==> src/rtl/player_arb.sv <==
// player_arb: fixed-priority sequencer sharing one tune player between N_REQ requesters.
// Handles preemption, repeat-until-cancel with an inter-repeat gap, a watchdog and mute.
module player_arb #(
   parameter int unsigned      N_REQ       = 3,
   parameter int unsigned      MSC_N       = 4,
   parameter int unsigned      TW          = 2,
   parameter logic [N_REQ-1:0] REPEAT_MASK = 3'b001,
   parameter int unsigned      GAP_CYC     = 1000,
   parameter logic [31:0]      TMO_CYC     = 32'd50_000_000
) (
   input  logic                sysclk,
   input  logic                rst,
   input  logic [N_REQ-1:0]    req,
   input  logic [N_REQ-1:0]    cancel,
   input  logic [N_REQ*TW-1:0] req_tune,
   input  logic [N_REQ*10-1:0] req_vol,
   input  logic                mute,
   output logic [MSC_N-1:0]    start,
   output logic [9:0]          volume_in,
   input  logic                tran_end,
   output logic [N_REQ-1:0]    grant,
   output logic [N_REQ-1:0]    done,
   output logic [N_REQ-1:0]    abort,
   output logic                busy
);

   localparam int unsigned AW = (N_REQ > 1) ? $clog2(N_REQ) : 1;

   typedef enum logic [1:0] {ST_IDLE, ST_START, ST_PLAY, ST_GAP} state_t;

   state_t           state;
   logic [N_REQ-1:0] pending;
   logic [TW-1:0]    tune_q [N_REQ];
   logic [9:0]       vol_q  [N_REQ];
   logic [AW-1:0]    act;
   logic [TW-1:0]    act_tune;
   logic [9:0]       act_vol;
   logic [31:0]      cnt;

   logic             pick_vld;
   logic [AW-1:0]    pick_idx;
   logic             preempt;

   function automatic logic [MSC_N-1:0] onehot_tune(input logic [TW-1:0] t);
      onehot_tune = '0;
      for (int k = 0; k < MSC_N; k++)
         if (t == TW'(k)) onehot_tune[k] = 1'b1;
   endfunction

   function automatic logic tune_ok(input logic [TW-1:0] t);
      return 32'(t) < MSC_N;
   endfunction

   function automatic logic [N_REQ-1:0] onehot_req(input logic [AW-1:0] a);
      onehot_req    = '0;
      onehot_req[a] = 1'b1;
   endfunction

   // Lowest pending index wins; a pending index below act means preemption.
   always_comb begin
      pick_vld = |pending;
      pick_idx = '0;
      for (int i = N_REQ - 1; i >= 0; i--)
         if (pending[i]) pick_idx = AW'(i);
   end

   assign preempt = pick_vld && (pick_idx < act);
   assign busy    = (state != ST_IDLE);

   always_ff @(posedge sysclk) begin
      if (rst) begin
         state     <= ST_IDLE;
         pending   <= '0;
         act       <= '0;
         act_tune  <= '0;
         act_vol   <= '0;
         cnt       <= '0;
         start     <= '0;
         volume_in <= '0;
         grant     <= '0;
         done      <= '0;
         abort     <= '0;
         // NOTE: the tune/vol latches are cleared as well, so a stale id can never leak out after reset.
         for (int i = 0; i < N_REQ; i++) begin
            tune_q[i] <= '0;
            vol_q[i]  <= '0;
         end
      end else begin
         // NOTE: these defaults are overridden by later non-blocking assignments in the same pass.
         start     <= '0;
         done      <= '0;
         abort     <= '0;
         volume_in <= mute ? '0 : act_vol;

         unique case (state)
            ST_IDLE: begin
               if (pick_vld) begin
                  act               <= pick_idx;
                  act_tune          <= tune_q[pick_idx];
                  act_vol           <= vol_q[pick_idx];
                  pending[pick_idx] <= 1'b0;
                  start             <= onehot_tune(tune_q[pick_idx]);
                  grant             <= onehot_req(pick_idx);
                  volume_in         <= mute ? '0 : vol_q[pick_idx];
                  state             <= ST_START;
               end
            end

            ST_START: begin
               cnt <= '0;
               if (cancel[act] || !tune_ok(act_tune)) begin
                  abort <= onehot_req(act);
                  grant <= '0;
                  state <= ST_IDLE;
               end else begin
                  state <= ST_PLAY;
               end
            end

            ST_PLAY, ST_GAP: begin
               if (preempt) begin
                  abort             <= onehot_req(act);
                  act               <= pick_idx;
                  act_tune          <= tune_q[pick_idx];
                  act_vol           <= vol_q[pick_idx];
                  pending[pick_idx] <= 1'b0;
                  start             <= onehot_tune(tune_q[pick_idx]);
                  grant             <= onehot_req(pick_idx);
                  volume_in         <= mute ? '0 : vol_q[pick_idx];
                  state             <= ST_START;
               end else if (cancel[act]) begin
                  abort <= onehot_req(act);
                  grant <= '0;
                  state <= ST_IDLE;
               end else if (state == ST_GAP) begin
                  if (cnt == 32'(GAP_CYC - 1)) begin
                     start <= onehot_tune(act_tune);
                     cnt   <= '0;
                     state <= ST_START;
                  end else begin
                     cnt <= cnt + 32'd1;
                  end
               end else if (tran_end) begin
                  if (REPEAT_MASK[act]) begin
                     cnt   <= '0;
                     state <= ST_GAP;
                  end else begin
                     done  <= onehot_req(act);
                     grant <= '0;
                     state <= ST_IDLE;
                  end
               end else if (cnt == TMO_CYC - 32'd1) begin
                  abort <= onehot_req(act);
                  grant <= '0;
                  state <= ST_IDLE;
               end else begin
                  cnt <= cnt + 32'd1;
               end
            end

            default: state <= ST_IDLE;
         endcase

         // Requests and cancels land after any pick above, so a same-cycle re-request stays pending.
         for (int i = 0; i < N_REQ; i++) begin
            if (req[i]) begin
               tune_q[i] <= req_tune[i*TW +: TW];
               vol_q[i]  <= req_vol[i*10 +: 10];
            end
            if (cancel[i])   pending[i] <= 1'b0;
            else if (req[i]) pending[i] <= 1'b1;
         end
      end
   end

endmodule

==> config.mk <==
export PLATFORM = asap7
export DESIGN_NAME = player_arb
export DESIGN_NICKNAME = d
export VERILOG_FILES = /design/src/rtl/player_arb.sv
export SDC_FILE = /design/constraint.sdc
export NUM_CORES = 1
export LEC_CHECK = 0
export BUFFER_PORTS_ARGS = -buffer_cell BUFx4_ASAP7_75t_R
export CAP_MARGIN = 0
export CORE_AREA = 1.5 1.5 15.9 16.1
export CORNER = BC
export CTS_CLUSTER_DIAMETER = 5
export CTS_CLUSTER_SIZE = 12
export DETAILED_ROUTE_END_ITERATION = 10
export DIE_AREA = 0 0 17.4 17.6
export SYNTH_ARGS = -nofsm -noshare
export SYNTH_HDL_FRONTEND = slang
export SYNTH_SLANG_ARGS = --single-unit
==> constraint.sdc <==
# times in ps, capacitances in fF
create_clock -name sysclk -period 330 [get_ports sysclk]
set_input_delay 66 -clock sysclk [delete_from_list [all_inputs] [get_ports sysclk]]
set_output_delay 66 -clock sysclk [all_outputs]
set_load 3 [all_outputs]
After elaboration in Yosys (flattened, before gate mapping)
Memory sizes are Yosys's and may differ from the RTL's.
Index checks and enable logic that the tools add are counted.

operators by class
  add/subtract/negate cells = 1
  $lt $le $gt $ge = 5
  equality and inequality tests = 29
  mux-type cells = 96
  bitwise gates (word level) = 10
  reductions and logical operators = 25

operator list
  kind                                                                     number
  32-bit 2-to-1 mux                                                        7
  10-bit 2-to-1 mux                                                        9
  32-bit one-hot mux with 2 select lines                                   1
  3-bit 2-to-1 mux                                                         16
  10-bit one-hot mux with 2 select lines                                   2
  2-bit 2-to-1 mux                                                         19
  32-bit by 1-bit adder with 32-bit output, second input constant          1
  32-bit by 10-bit equality test with 1-bit output, second input constant  1
  32-bit by 26-bit equality test with 1-bit output, second input constant  1
  1-bit 2-to-1 mux                                                         26
  4-bit 2-to-1 mux                                                         5
  3-bit inequality test, second input constant                             6
  5-bit inequality test, second input constant                             3
  3-bit AND reduction                                                      5
  2-bit equality test, second input constant                               6
  4-bit inequality test, second input constant                             3
  3-bit one-hot mux with 2 select lines                                    2
  2-bit inequality test, second input constant                             5
  5-bit AND reduction                                                      2
  3-bit one-hot mux with 3 select lines                                    1
  3-bit nonzero test                                                       3
  2-bit one-hot mux with 2 select lines                                    2
  4-bit one-hot mux with 2 select lines                                    1
  2-bit OR reduction                                                       4
  other kinds (17)                                                         35

storage, ports and cells
  register bits after elaboration = 74
  bits in writable memories = 36
  memories kept = 2

memories
  name    words  width  rd ports  clocked after memory_dff  wr ports  line  RTL
  vol_q   3      10     1         0                         3         34    logic [9:0] vol_q [N_REQ];
  tune_q  3      2      1         0                         3         33    logic [TW-1:0] tune_q [N_REQ];

Depth between registers and ports, before layout
Gate-level depths: netlist of run 1.

  depth after elaboration = 12
  mapped depth = 10
  gate-level depth less buffers = 7

Worst setup path after synthesis of run 1
No wires, ideal clock.

  path kind = flip-flop to flip-flop
  start = register cnt[23]
  end = register cnt[2]
  arrival time = 269.1 ps
  required time = 314.8 ps
  path slack = 45.7 ps
  stages on the path, launching flop included = 9
  period minus slack after synthesis = 284.3 ps
  cells stage by stage = DFFHQNx1 -> OR4x2 -> OR5x1 -> OR5x1 -> AND2x2 -> OA21x2 -> AOI21x1 -> BUFx2 -> OA211x2

on the way
  word-level cells in the longest chain between the ends = 6

ends and longest elaborated chain
  item                                              line  RTL
  start: declaration                                38    logic [31:0] cnt;
  start signal: assignment                          141   cnt <= cnt + 32'd1;
  start signal: assignment                          157   cnt <= cnt + 32'd1;
  32-bit by 10-bit equality test with 1-bit output  136   if (cnt == 32'(GAP_CYC - 1)) begin
  32-bit 2-to-1 mux                                 136
  32-bit 2-to-1 mux                                 135   end else if (state == ST_GAP) begin
  32-bit 2-to-1 mux                                 131   end else if (cancel[act]) begin
  32-bit 2-to-1 mux                                 121   if (preempt) begin
  32-bit one-hot mux with 2 select lines            95    unique case (state)

Several ways; a longest one is shown, not always the timed one. The select of a mux whose other input is x is not followed.
A chain may end at the register's enable or synchronous reset.

Final worst setup path of run 1
  start = register cnt[21]
  end = register cnt[2]

Same word-level chain as after synthesis.

==> results of run 1 <==
[cells in the final DEF, fill, tap and decap left out, drive strengths merged, types with 12 or more instances in the layout]
cell type  instances
AND2              14
NAND2             40
OAI21             15
AO21              23
OA21              21
OR3               19
AO22              13
DFFHQN           110
AND3              34
BUF               90
OA211             59
NOR2              32
OR4               15
AO221             12
INV               73
[stage by stage]
| stage | area (um2) | utilization | hold WS, ps |
|---|---|---|---|
| 3_3_place_gp | 84.0 | 0.408 | 44.8 |
| 3_5_place_dp | 84.0 | 0.408 | 44.9 |
| 5_1_grt | 86.6 | 0.421 | 23.0 |
| 2_1_floorplan | 75.3 | - | 43.8 |
| 4_1_cts | 86.6 | 0.421 | 26.6 |
| 6_report | 86.6 | 0.421 | 27.7 |
[worst register-to-register path: cells and delay by family, from the launching register on]
kind | cells | stage delay [ps]
flops | 1 | 49
compound gates | 3 | 72
simple gates | 4 | 146
buf+inv | 1 | 29
[cells by family after synthesis]
kind of cell / share of synthesized area
buffers and inverters: 0.0742
other: 0.000581
AND/OR/NAND/NOR: 0.229
XOR/XNOR: 0.00639
flip-flops: 0.426
AO/OA/AOI/OAI: 0.264
[report_power, final]
part,total [uW],switching (uW),internal (uW)
registers,589,25.0,564
clock network,300,207,93.2
logic,349,188,161
[routing by layer]
layer	global-route usage	wire length, um
M7	0	0
M4	0.0201	119
M2	0.152	692
M5	0.0197	54
M3	0.113	699
M6	0	0
[flip-flops by register name, indices dropped and copies added, names as in the netlist]
register,cells
done,3
abort,3
cnt,32
act_vol,10
vol_q,30
tune_q,6
act_tune,2
start,4
pending,3
act,2
state,2
grant,3
volume_in,10
[final cells by class]
| cell class | count | area share |
|---|---|---|
| multi-input cells | 352 | 0.434 |
| flip-flops and latches | 110 | 0.370 |
| repair buffers | 81 | 0.0934 |
| well taps | 106 | 0.0357 |
| inverters | 70 | 0.0354 |
| clock inverters | 7 | 0.0200 |
| clock buffers | 9 | 0.0106 |
| tie cells | 1 | 0.000505 |
[worst max path at each step]
stage / depth (start not counted) / slack (ps) / end / from
2_1_floorplan: 8 / 46 / cnt[2]$_SDFFE_PP0P_ / cnt[23]$_SDFFE_PP0P_
3_3_place_gp: 9 / 37 / cnt[3]$_SDFFE_PP0P_ / cancel[0]
3_5_place_dp: 8 / 31 / cnt[1]$_SDFFE_PP0P_ / cnt[21]$_SDFFE_PP0P_
4_1_cts: 8 / 35 / cnt[2]$_SDFFE_PP0P_ / cnt[21]$_SDFFE_PP0P_
5_1_grt: 8 / 26 / cnt[1]$_SDFFE_PP0P_ / cnt[21]$_SDFFE_PP0P_
6_report: 8 / 34 / cnt[2]$_SDFFE_PP0P_ / cnt[21]$_SDFFE_PP0P_
==> results by group, run 1 <==
Yosys
  • Top_reg_cell synth: DFFHQNx1
  • Sequential area share after synthesis: 0.426
  • Synth unique cells: 36
  • Post-synth top cells: DFFHQNx1 (110), INVx1 (70), OA211x2 (59), NAND2x1 (39), AND3x1 (34)
  • Ys Warns: 3
  • Post-synth ARST share: 0
  • Ranking of synthesized cells by area: DFFHQNx1 (43%), OA211x2 (9.1%), NAND2x1 (4.5%)
  • Syn Nets: 610
  • Number of cells produced by synthesis: 564
  • Mapped Area: 75.3 um2
  • Post-synth top area cell: DFFHQNx1
  • Count leader, synth: DFFHQNx1
  • Post-synth top area share: 0.426
  • Avg Cell Area, Syn: 0.133 um2
  • Synthesized flop and latch total: 110

Setup path
  • Setup Crit Path Kind: flop to flop
  • CP arrival: 349 ps
  • Crit. End Element: flop
  • Crit path largest cell delay: 49 ps
  • Top Family by Delay on Critical Path: simple AND/OR/NAND/NOR gates
  • Most frequent CP cell: OR5x1
  • CP cell instances: OR4x2 -> OR5x1 -> OR5x1 -> NAND2x2 -> AO21x1 -> BUFx3 -> OAI21x1 -> OA211x2
  • Slowest CP cell: DFFHQNx1
  • RR Startpoint: cnt[21]$_SDFFE_PP0P_
  • R2R setup slack: 34 ps
  • CP Max Fanout: 10
  • Reg2reg path depth: 8
  • R2R Path End: cnt[2]$_SDFFE_PP0P_
  • CP startpoint kind: flop
  • Worst path bufs/invs: 1
  • CP required: 383 ps

Hold path
  • Hold depth: 2
  • Min-Delay Endpoint: vol_q[1][1]$_SDFFCE_PN0P_
  • Hold Startpoint: req_vol[11]
  • Worst min path class: input pin to flop

STA
  • Worst slew pin tran: 146 ps
  • Fmax: 3.37 GHz
  • Crit share post-route: 0.898
  • Rel. slew slack: 0.544
  • Setup ws final: 33.6 ps
  • Final TNS setup: 0 ps
  • Final worst path period need: 296 ps
  • Setup violators final: 0
  • RSZ-0062 raised after global routing: false
  • Max-slew violations: 0
  • Final setup skew: 5.14 ps
  • Final hold violations: 0

Floorplan
  • Die X: 17.4 um
  • Top Ports: 70
  • Die Area: 306 um2
  • Die Ht: 17.6 um
  • Initial core utilization: 0.366
  • Core Footprint: 206 um2
  • Site Rows: 53

Clock network
  • CTS Buf Count: 9
  • Clock buffer depth: 2
  • Post_cts resized: 0
  • H-tree depth: 3
  • Clk slew on worst S/H paths: 28 ps
  • Root buffer cell: BUFx4
  • CTS tree: built
  • Clock sink total: 110
  • Post-CTS setup buffer count: 0
  • Worst-Skew Late Latency: 53 ps
  • CTS Hold Bufs: 0

Layout
  • Layout fillers: 975
  • Non-filler instance count after layout: 736
  • Fraction of layout cells with a size suffix above 1: 0.337
  • Nets: 671
  • Layout area overhead: 15.0%
  • FF+latch area: 32.1 um2
  • Diode count: 0
  • Multi-input gate area: 37.6 um2

Detailed routing
  • DR iter-0 viols: 142
  • WL final: 1570 um
  • Via count: 5316
  • Drt drc: 0
  • Initial DRT Pass Iterations: 4
  • Routed length per instance: 2.13 um
  • Vias per cell: 7.22
  • Antenna-violating nets left: 0

GRT
  • Overflow after GRT: 0
  • Vias in the first global route: 4877
  • Pin count of the biggest net entering global routing: 26
  • Total GRT Usage: 0.0623
  • First-pass GRT wire length: 2460 um

Placement
  • GPL Wtd Cong: 0.552
  • I/O Buffers: 69
  • Dpl hpwl: 1200 um
  • Place WS: 31.1 ps
  • Placed instance count: 720

Pwr
  • Worst vdd ir: 2.95 mV
  • Power Dens Cells: 14300 nW/um2
  • LEAKAGE: 0.0511 uW
  • Power Total: 1240 uW

Status
  • Outcome: complete, no violations

Job
  • Max-cap violations: 0
Note: power is estimated with default switching activity, not from simulation.
==> run 2: changes to the inputs <==
--- a/config.mk
+++ b/config.mk
@@ -7,12 +7,13 @@
 export LEC_CHECK = 0
 export BUFFER_PORTS_ARGS = -buffer_cell BUFx4_ASAP7_75t_R
 export CAP_MARGIN = 0
-export CORE_AREA = 1.5 1.5 15.9 16.1
+export CORE_AREA = 1.5 1.5 18.1 14.2
 export CORNER = BC
 export CTS_CLUSTER_DIAMETER = 5
 export CTS_CLUSTER_SIZE = 12
 export DETAILED_ROUTE_END_ITERATION = 10
-export DIE_AREA = 0 0 17.4 17.6
+export DIE_AREA = 0 0 19.6 15.7
+export PLACE_DENSITY = 0.53
 export SYNTH_ARGS = -nofsm -noshare
 export SYNTH_HDL_FRONTEND = slang
 export SYNTH_SLANG_ARGS = --single-unit
==> run 2 against run 1 <==
Critical path depth stayed put. First-iteration DRC count shrank 4.9%. Via count up 2.2%. Die area is 0.48% higher. Fmax fell by 1.2%. Non-clock buffer count fell by 2. Combinational power about the same. Clock skew is 0.67 ps higher. Sequential cell count unchanged. Largest power group unchanged.
==> results by group, run 2 (synthesized netlist as in run 1, its figures left out) <==
Pwr
  • Sequential share of power: 0.473 (-0.002)
  • Pint: 818 uW (about the same)
  • Logic gate share of total power: 0.281 (about the same)
  • Power Total: 1250 uW (+0.58%)
  • Switching power: 428 uW (+1.9%)
  • Worst vdd ir: 5.70 mV (+93%)
  • LEAKAGE: 0.0509 uW (-0.41%)
  • Sw frac: 0.344 (+0.00436)
  • Clock share of power: 0.247 (+0.004)
  • Power Dens Cells: 14500 nW/um2 (+1.5%)

Clock network
  • CTS Hold Bufs: 0 (unchanged)
  • H-tree depth: 3 (unchanged)
  • CTS tree: built
  • Post_cts resized: 0 (unchanged)
  • Clock sink total: 110 (unchanged)
  • CTS Buf Count: 9 (unchanged)
  • Post-CTS setup buffer count: 0 (unchanged)
  • Root buffer cell: BUFx4
  • Clock buffer depth: 2 (unchanged)
  • Worst-Skew Late Latency: 54 ps (about the same)
  • Clk slew on worst S/H paths: 28 ps (about the same)

Layout
  • Layout area overhead: 14.0%
  • Commonest non-fill, non-tap cell in the layout: DFFHQNx1
  • Commonest cells after routing, fill and taps aside: DFFHQNx1 (110), BUFx4 (78), INVx1 (70)
  • Max reg flops: 32 (unchanged)
  • Final Cell Area: 85.8 um2 (-0.88%)
  • Top Registers: cnt: 32 flops, vol_q: 30 flops
  • Fraction of layout cells with a size suffix above 1: 0.334 (-0.00211)
  • Nets: 669 (-0.30%)
  • Non-filler instance count after layout: 720 (-2.2%)
  • Largest reg by FF count: cnt
  • Diode count: 0 (unchanged)

Placement
  • Dpl hpwl: 1240 um (+3.3%)
  • GPL Wtd Cong: 0.549 (-0.49%)
  • I/O Buffers: 69 (unchanged)
  • Dpl cell area: 83.4 um2 (-0.69%)
  • Placed instance count: 704 (-2.2%)

Detailed routing
  • Via count: 5434 (+2.2%)
  • DR iter-0 viols: 135 (-4.9%)
  • Antenna-violating nets left: 0 (unchanged)
  • Routed length per instance: 2.29 um (+7.8%)
  • Drt drc: 0 (unchanged)
  • Vias per cell: 7.55 (+4.5%)
  • Initial DRT Pass Iterations: 4 (unchanged)
  • WL final: 1650 um (+5.5%)

Setup path
  • Slowest CP cell: DFFHQNx1
  • CP required: 374 ps (-9 ps)
  • Setup Crit Path Kind: flop to flop
  • Worst path bufs/invs: 1 (unchanged)
  • Top Family by Delay on Critical Path: simple AND/OR/NAND/NOR gates
  • Most frequent CP cell: OR5x1
  • CP arrival: 344 ps (-5 ps)
  • CP cell instances: OR4x2 -> OR5x1 -> OR5x1 -> AND2x2 -> OA21x2 -> AOI21x1 -> BUFx3 -> OA211x2
  • Crit. End Element: flop
  • CP startpoint kind: flop
  • CP Max Fanout: 27 (+17)
  • Crit path largest cell delay: 53 ps (+3 ps)
  • R2R setup slack: 30 ps (-4 ps)

STA
  • Max-slew violations: 0 (unchanged)
  • Final hold violations: 0 (unchanged)
  • Final setup skew: 5.82 ps (+0.672 ps)
  • Worst slew pin tran: 148 ps (+1.67 ps)
  • RSZ-0062 raised after global routing: false
  • Final TNS setup: 0 ps (unchanged)
  • Final worst path period need: 300 ps (+3.59 ps)
  • Rel. slew slack: 0.538 (-0.00522)
  • Crit share post-route: 0.909 (+0.0109)
  • Setup violators final: 0 (unchanged)
  • Fmax: 3.33 GHz (-1.2%)

GRT
  • Pin count of the biggest net entering global routing: 28 (+7.7%)
  • Overflow after GRT: 0 (unchanged)
  • Vias in the first global route: 4781 (-2.0%)
  • First-pass GRT wire length: 2530 um (+2.6%)
  • Total GRT Usage: 0.0645 (+0.00223)

Hold path
  • Worst min path class: input pin to flop

Floorplan
  • Initial core utilization: 0.366 (-0.000623)
  • Top Ports: 70 (unchanged)
  • Die X: 19.6 um (+13%)
  • Core Footprint: 206 um2 (+0.17%)
  • Site Rows: 46 (-13%)
  • Die Area: 308 um2 (+0.48%)
  • Die Ht: 15.7 um (-11%)

Status
  • Outcome: complete, no violations

Job
  • Max-cap violations: 0 (unchanged)
## run 2: final timing paths
path                                               from                   endpoint  cells past startpoint
worst min-delay path                        req_vol[12]  vol_q[1][2]$_SDFFCE_PN0P_                      2
worst min register to register  act_vol[8]$_SDFFE_PP0P_    volume_in[8]$_SDFF_PP0_                      2
worst max-delay path               cnt[20]$_SDFFE_PP0P_        cnt[5]$_SDFFE_PP0P_                      8
worst max register to register     cnt[20]$_SDFFE_PP0P_        cnt[5]$_SDFFE_PP0P_                      8
## run 2: power groups by stage
stage | Combinational, uW | Sequential (uW) | Clock [uW]
floorplan | 291 | 604 | 0
global placement | 349 | 608 | 0
detailed placement | 350 | 609 | 0
CTS | 351 | 589 | 311
global route | 367 | 592 | 325
finish | 350 | 589 | 307
## run 2: through the flow
step           worst slack, ps   util  hold slack (ps)
2_1_floorplan             45.7      -             43.8
3_3_place_gp              38.8  0.405             45.2
3_5_place_dp              36.8  0.405             45.3
4_1_cts                   35.2  0.417             25.2
5_1_grt                   23.3  0.417             23.0
6_report                  30.0  0.417             27.2
## run 2: routing by layer
layer / vias up / wire, um / share of wire / global-route usage
M1: 2120 / - / - / -
M2: 2934 / 804 / 0.49 / 0.178
M3: 325 / 658 / 0.40 / 0.102
M4: 55 / 143 / 0.087 / 0.0200
M5: 0 / 44 / 0.027 / 0.0172
M6: 0 / 0 / 0 / 0
M7: - / 0 / 0 / 0
## run 2: layout make-up
cell class | instances | area, um2
clock buffer | 9 | 0.919
clock inverter | 7 | 1.56
fill | 993 | 120
inverter | 70 | 3.06
multi-input combinational | 352 | 37.6
sequential | 110 | 32.1
tap | 92 | 2.68
tie | 1 | 0.0437
timing repair buffer | 79 | 7.92
==> run 3: changes to the inputs <==
==> config.mk (replaced) <==
export PLATFORM = asap7
export DESIGN_NAME = player_arb
export DESIGN_NICKNAME = d
export VERILOG_FILES = /design/src/rtl/player_arb.sv
export SDC_FILE = /design/constraint.sdc
export NUM_CORES = 1
export LEC_CHECK = 0
export ABC_AREA = 1
export BUFFER_PORTS_ARGS = -buffer_cell BUFx4_ASAP7_75t_R
export CAP_MARGIN = 0
export CORE_AREA = 3 3 21 16.7
export CORNER = BC
export CTS_CLUSTER_DIAMETER = 5
export CTS_CLUSTER_SIZE = 12
export DETAILED_ROUTE_END_ITERATION = 10
export DIE_AREA = 0 0 24 19.7
export PLACE_DENSITY = 0.6
export SYNTH_ARGS = -nofsm -noshare
export SYNTH_HDL_FRONTEND = slang
export SYNTH_SLANG_ARGS = --single-unit
==> run 3 against run 2 <==
Fmax grew 7.2%. Sequential power is 7.1% lower. Die area is 54% higher. Largest cell class unchanged. Final cell count grew 22%. Critical path depth grew 2. Critical path type unchanged. Critical endpoint is now start[3]$_SDFF_PP0_. Via count rose by 5.6%.
==> results by group, run 3 <==
Status
  • Outcome: complete, no violations

Pwr
  • Logic gate share of total power: 0.218 (-0.063)
  • Worst vdd ir: 4.01 mV (-30%)
  • Switching power: 355 uW (-17%)
  • LEAKAGE: 0.0580 uW (+14%)
  • Sw frac: 0.321 (-0.0230)
  • Clock share of power: 0.288 (+0.041)
  • Pint: 753 uW (-7.9%)
  • Sequential share of power: 0.493 (+0.020)
  • Power Dens Cells: 11200 nW/um2 (-23%)

Yosys
  • Post-synth top cells: INVx1 (113), DFFHQNx1 (110), NAND2x1 (95), NOR2x1 (92), AOI21x1 (42)
  • Sequential area share after synthesis: 0.364 (-0.0618)
  • Post-synth top area share: 0.364 (-0.0618)
  • Synth unique cells: 31 (-14%)
  • Count leader, synth: INVx1
  • Ranking of synthesized cells by area: DFFHQNx1 (36%), NAND2x1 (9.4%), NOR2x1 (9.1%)
  • Mapped Area: 88.1 um2 (+17%)
  • Synthesized flop and latch total: 110 (unchanged)
  • Avg Cell Area, Syn: 0.122 um2 (-8.7%)
  • Top_reg_cell synth: DFFHQNx1
  • Post-synth top area cell: DFFHQNx1
  • Ys Warns: 3 (unchanged)
  • Post-synth ARST share: 0 (unchanged)
  • Number of cells produced by synthesis: 723 (+28%)
  • Syn Nets: 769 (+26%)

Placement
  • Dpl hpwl: 1520 um (+23%)
  • I/O Buffers: 69 (unchanged)
  • GPL Wtd Cong: 0.543 (-1.1%)

Detailed routing
  • Antenna-violating nets left: 0 (unchanged)
  • M4 WL: 137 um (-4.2%)
  • Vias per cell: 6.52 (-14%)
  • WL final: 1900 um (+15%)
  • Drt drc: 0 (unchanged)
  • DRT M2 WL: 929 um (+16%)
  • Top sig layer: M5
  • M3 WL post-DR: 707 um (+7.4%)
  • Initial DRT Pass Iterations: 4 (unchanged)
  • DR iter-0 viols: 73 (-46%)
  • Via count: 5741 (+5.6%)
  • Routed length per instance: 2.16 um (-5.7%)

Clock network
  • Clk slew on worst S/H paths: 26 ps (-3 ps)
  • Root buffer cell: BUFx4
  • Post_cts resized: 0 (unchanged)
  • CTS tree: built
  • CTS Hold Bufs: 0 (unchanged)
  • H-tree depth: 3 (unchanged)
  • Clock sink total: 110 (unchanged)
  • Post-CTS setup buffer count: 0 (unchanged)
  • Clock buffer depth: 2 (unchanged)
  • Worst-Skew Late Latency: 54 ps (about the same)
  • CTS Buf Count: 9 (unchanged)

Setup path
  • R2R setup slack: 50 ps (+20 ps)
  • CP startpoint kind: flop
  • CP Max Fanout: 13 (-52%)
  • Crit path largest cell delay: 62 ps (+9 ps)
  • Most frequent CP cell: NOR2x1
  • CP required: 370 ps (-4 ps)
  • Setup Crit Path Kind: flop to flop
  • CP cell instances: NAND2x2 -> NOR2x1 -> AOI21x1 -> AND2x2 -> NOR2x1 -> NOR2x1 -> INVx1 -> NOR2x1 -> NAND2x1 -> AOI21x1
  • Slowest CP cell: DFFHQNx1
  • Top Family by Delay on Critical Path: simple AND/OR/NAND/NOR gates
  • CP arrival: 320 ps (-24 ps)
  • Crit. End Element: flop
  • Worst path bufs/invs: 1 (unchanged)

Layout
  • Layout area overhead: 12.2%
  • Commonest cells after routing, fill and taps aside: INVx1 (113), DFFHQNx1 (110), NAND2x1 (95)
  • Max reg flops: 32 (unchanged)
  • Diode count: 0 (unchanged)
  • FF+latch area: 32.1 um2 (unchanged)
  • Nets: 823 (+23%)
  • Layout fillers: 1187 (+20%)
  • Top Registers: cnt: 32 flops, vol_q: 30 flops
  • Commonest non-fill, non-tap cell in the layout: INVx1
  • Fraction of layout cells with a size suffix above 1: 0.226 (-0.108)
  • Largest reg by FF count: cnt
  • Multi-input gate area: 48.2 um2 (+28%)

STA
  • Crit share post-route: 0.848 (-0.0613)
  • Worst slew pin tran: 112 ps (-36.0 ps)
  • Final TNS setup: 0 ps (unchanged)
  • Setup violators final: 0 (unchanged)
  • Worst hold margin: 23.4 ps (-3.73 ps)
  • Final setup skew: 5.51 ps (-0.309 ps)
  • Final worst path period need: 280 ps (-20.2 ps)
  • Final hold violations: 0 (unchanged)
  • Max-slew violations: 0 (unchanged)
  • RSZ-0062 raised after global routing: false
  • Rel. slew slack: 0.651 (+0.113)
  • Fmax: 3.57 GHz (+7.2%)

Floorplan
  • Die Ht: 19.7 um (+25%)
  • Initial core utilization: 0.371 (+0.00567)
  • Die Area: 473 um2 (+54%)
  • Core Footprint: 237 um2 (+15%)
  • Die X: 24 um (+22%)
  • Site Rows: 49 (+6.5%)
  • Top Ports: 70 (unchanged)

Job
  • Max-cap violations: 0 (unchanged)

GRT
  • Total GRT Usage: 0.0479 (-0.0166)
  • Overflow after GRT: 0 (unchanged)
  • Pin count of the biggest net entering global routing: 27 (-3.6%)
  • First-pass GRT wire length: 2850 um (+13%)
  • Vias in the first global route: 5100 (+6.7%)

Hold path
  • Worst min path class: input pin to flop
run 3: area by class of cell:
type	count	area share
clock buffers	11	0.0149
inverters	116	0.0518
repair buffers	77	0.0796
tie cells	1	0.000443
well taps	98	0.0289
clock inverters	5	0.0121
flip-flops and latches	110	0.325
multi-input cells	462	0.488
run 3: worst paths after layout:
check	from	to	depth (start not counted)
max	pending[0]$_SDFFE_PP0P_	start[3]$_SDFF_PP0_	10
max reg2reg	pending[0]$_SDFFE_PP0P_	start[3]$_SDFF_PP0_	10
min reg2reg	act_vol[7]$_SDFFE_PP0P_	act_vol[7]$_SDFFE_PP0P_	1
min	cancel[2]	pending[2]$_SDFFE_PP0P_	2
run 3: power by group through the flow:
stage                     logic [uW]  clock network (uW)  registers, uW
after floorplan                  196                   0            564
after global placement           243                   0            567
after detailed placement         243                   0            567
after CTS                        244                 327            547
after global routing             254                 340            548
final                            242                 320            547
run 3: kinds of logic (layout without fill, tap and decap cells):
family          after synthesis  in the layout  share of synthesized area
compound gates              144            144                      0.184
xor+xnor                     12             12                     0.0219
other cells                   1              1                   0.000497
buf+inv                     150            209                     0.0886
flops                       110            110                      0.364
simple gates                306            306                      0.341
run 3: through the flow:
stage / cells / total power, uW / cell area, um2 / util / setup WS [ps]
after floorplan: 723 / 760 / 88.1 / - / 77.5
after global placement: 864 / 810 / 96.1 / 0.405 / 47.5
after detailed placement: 864 / 810 / 96.1 / 0.405 / 45.7
after CTS: 880 / 1120 / 98.8 / 0.416 / 50.4
after global routing: 880 / 1140 / 98.8 / 0.416 / 35.5
final: 880 / 1110 / 98.8 / 0.416 / 50.3
run 3: routing by layer:
layer | up-vias | track usage
M1 | 2409 | -
M4 | 71 | 0.0180
M7 | - | 0
M2 | 3023 | 0.124
M3 | 238 | 0.0726
M5 | 0 | 0.0215
M6 | 0 | 0
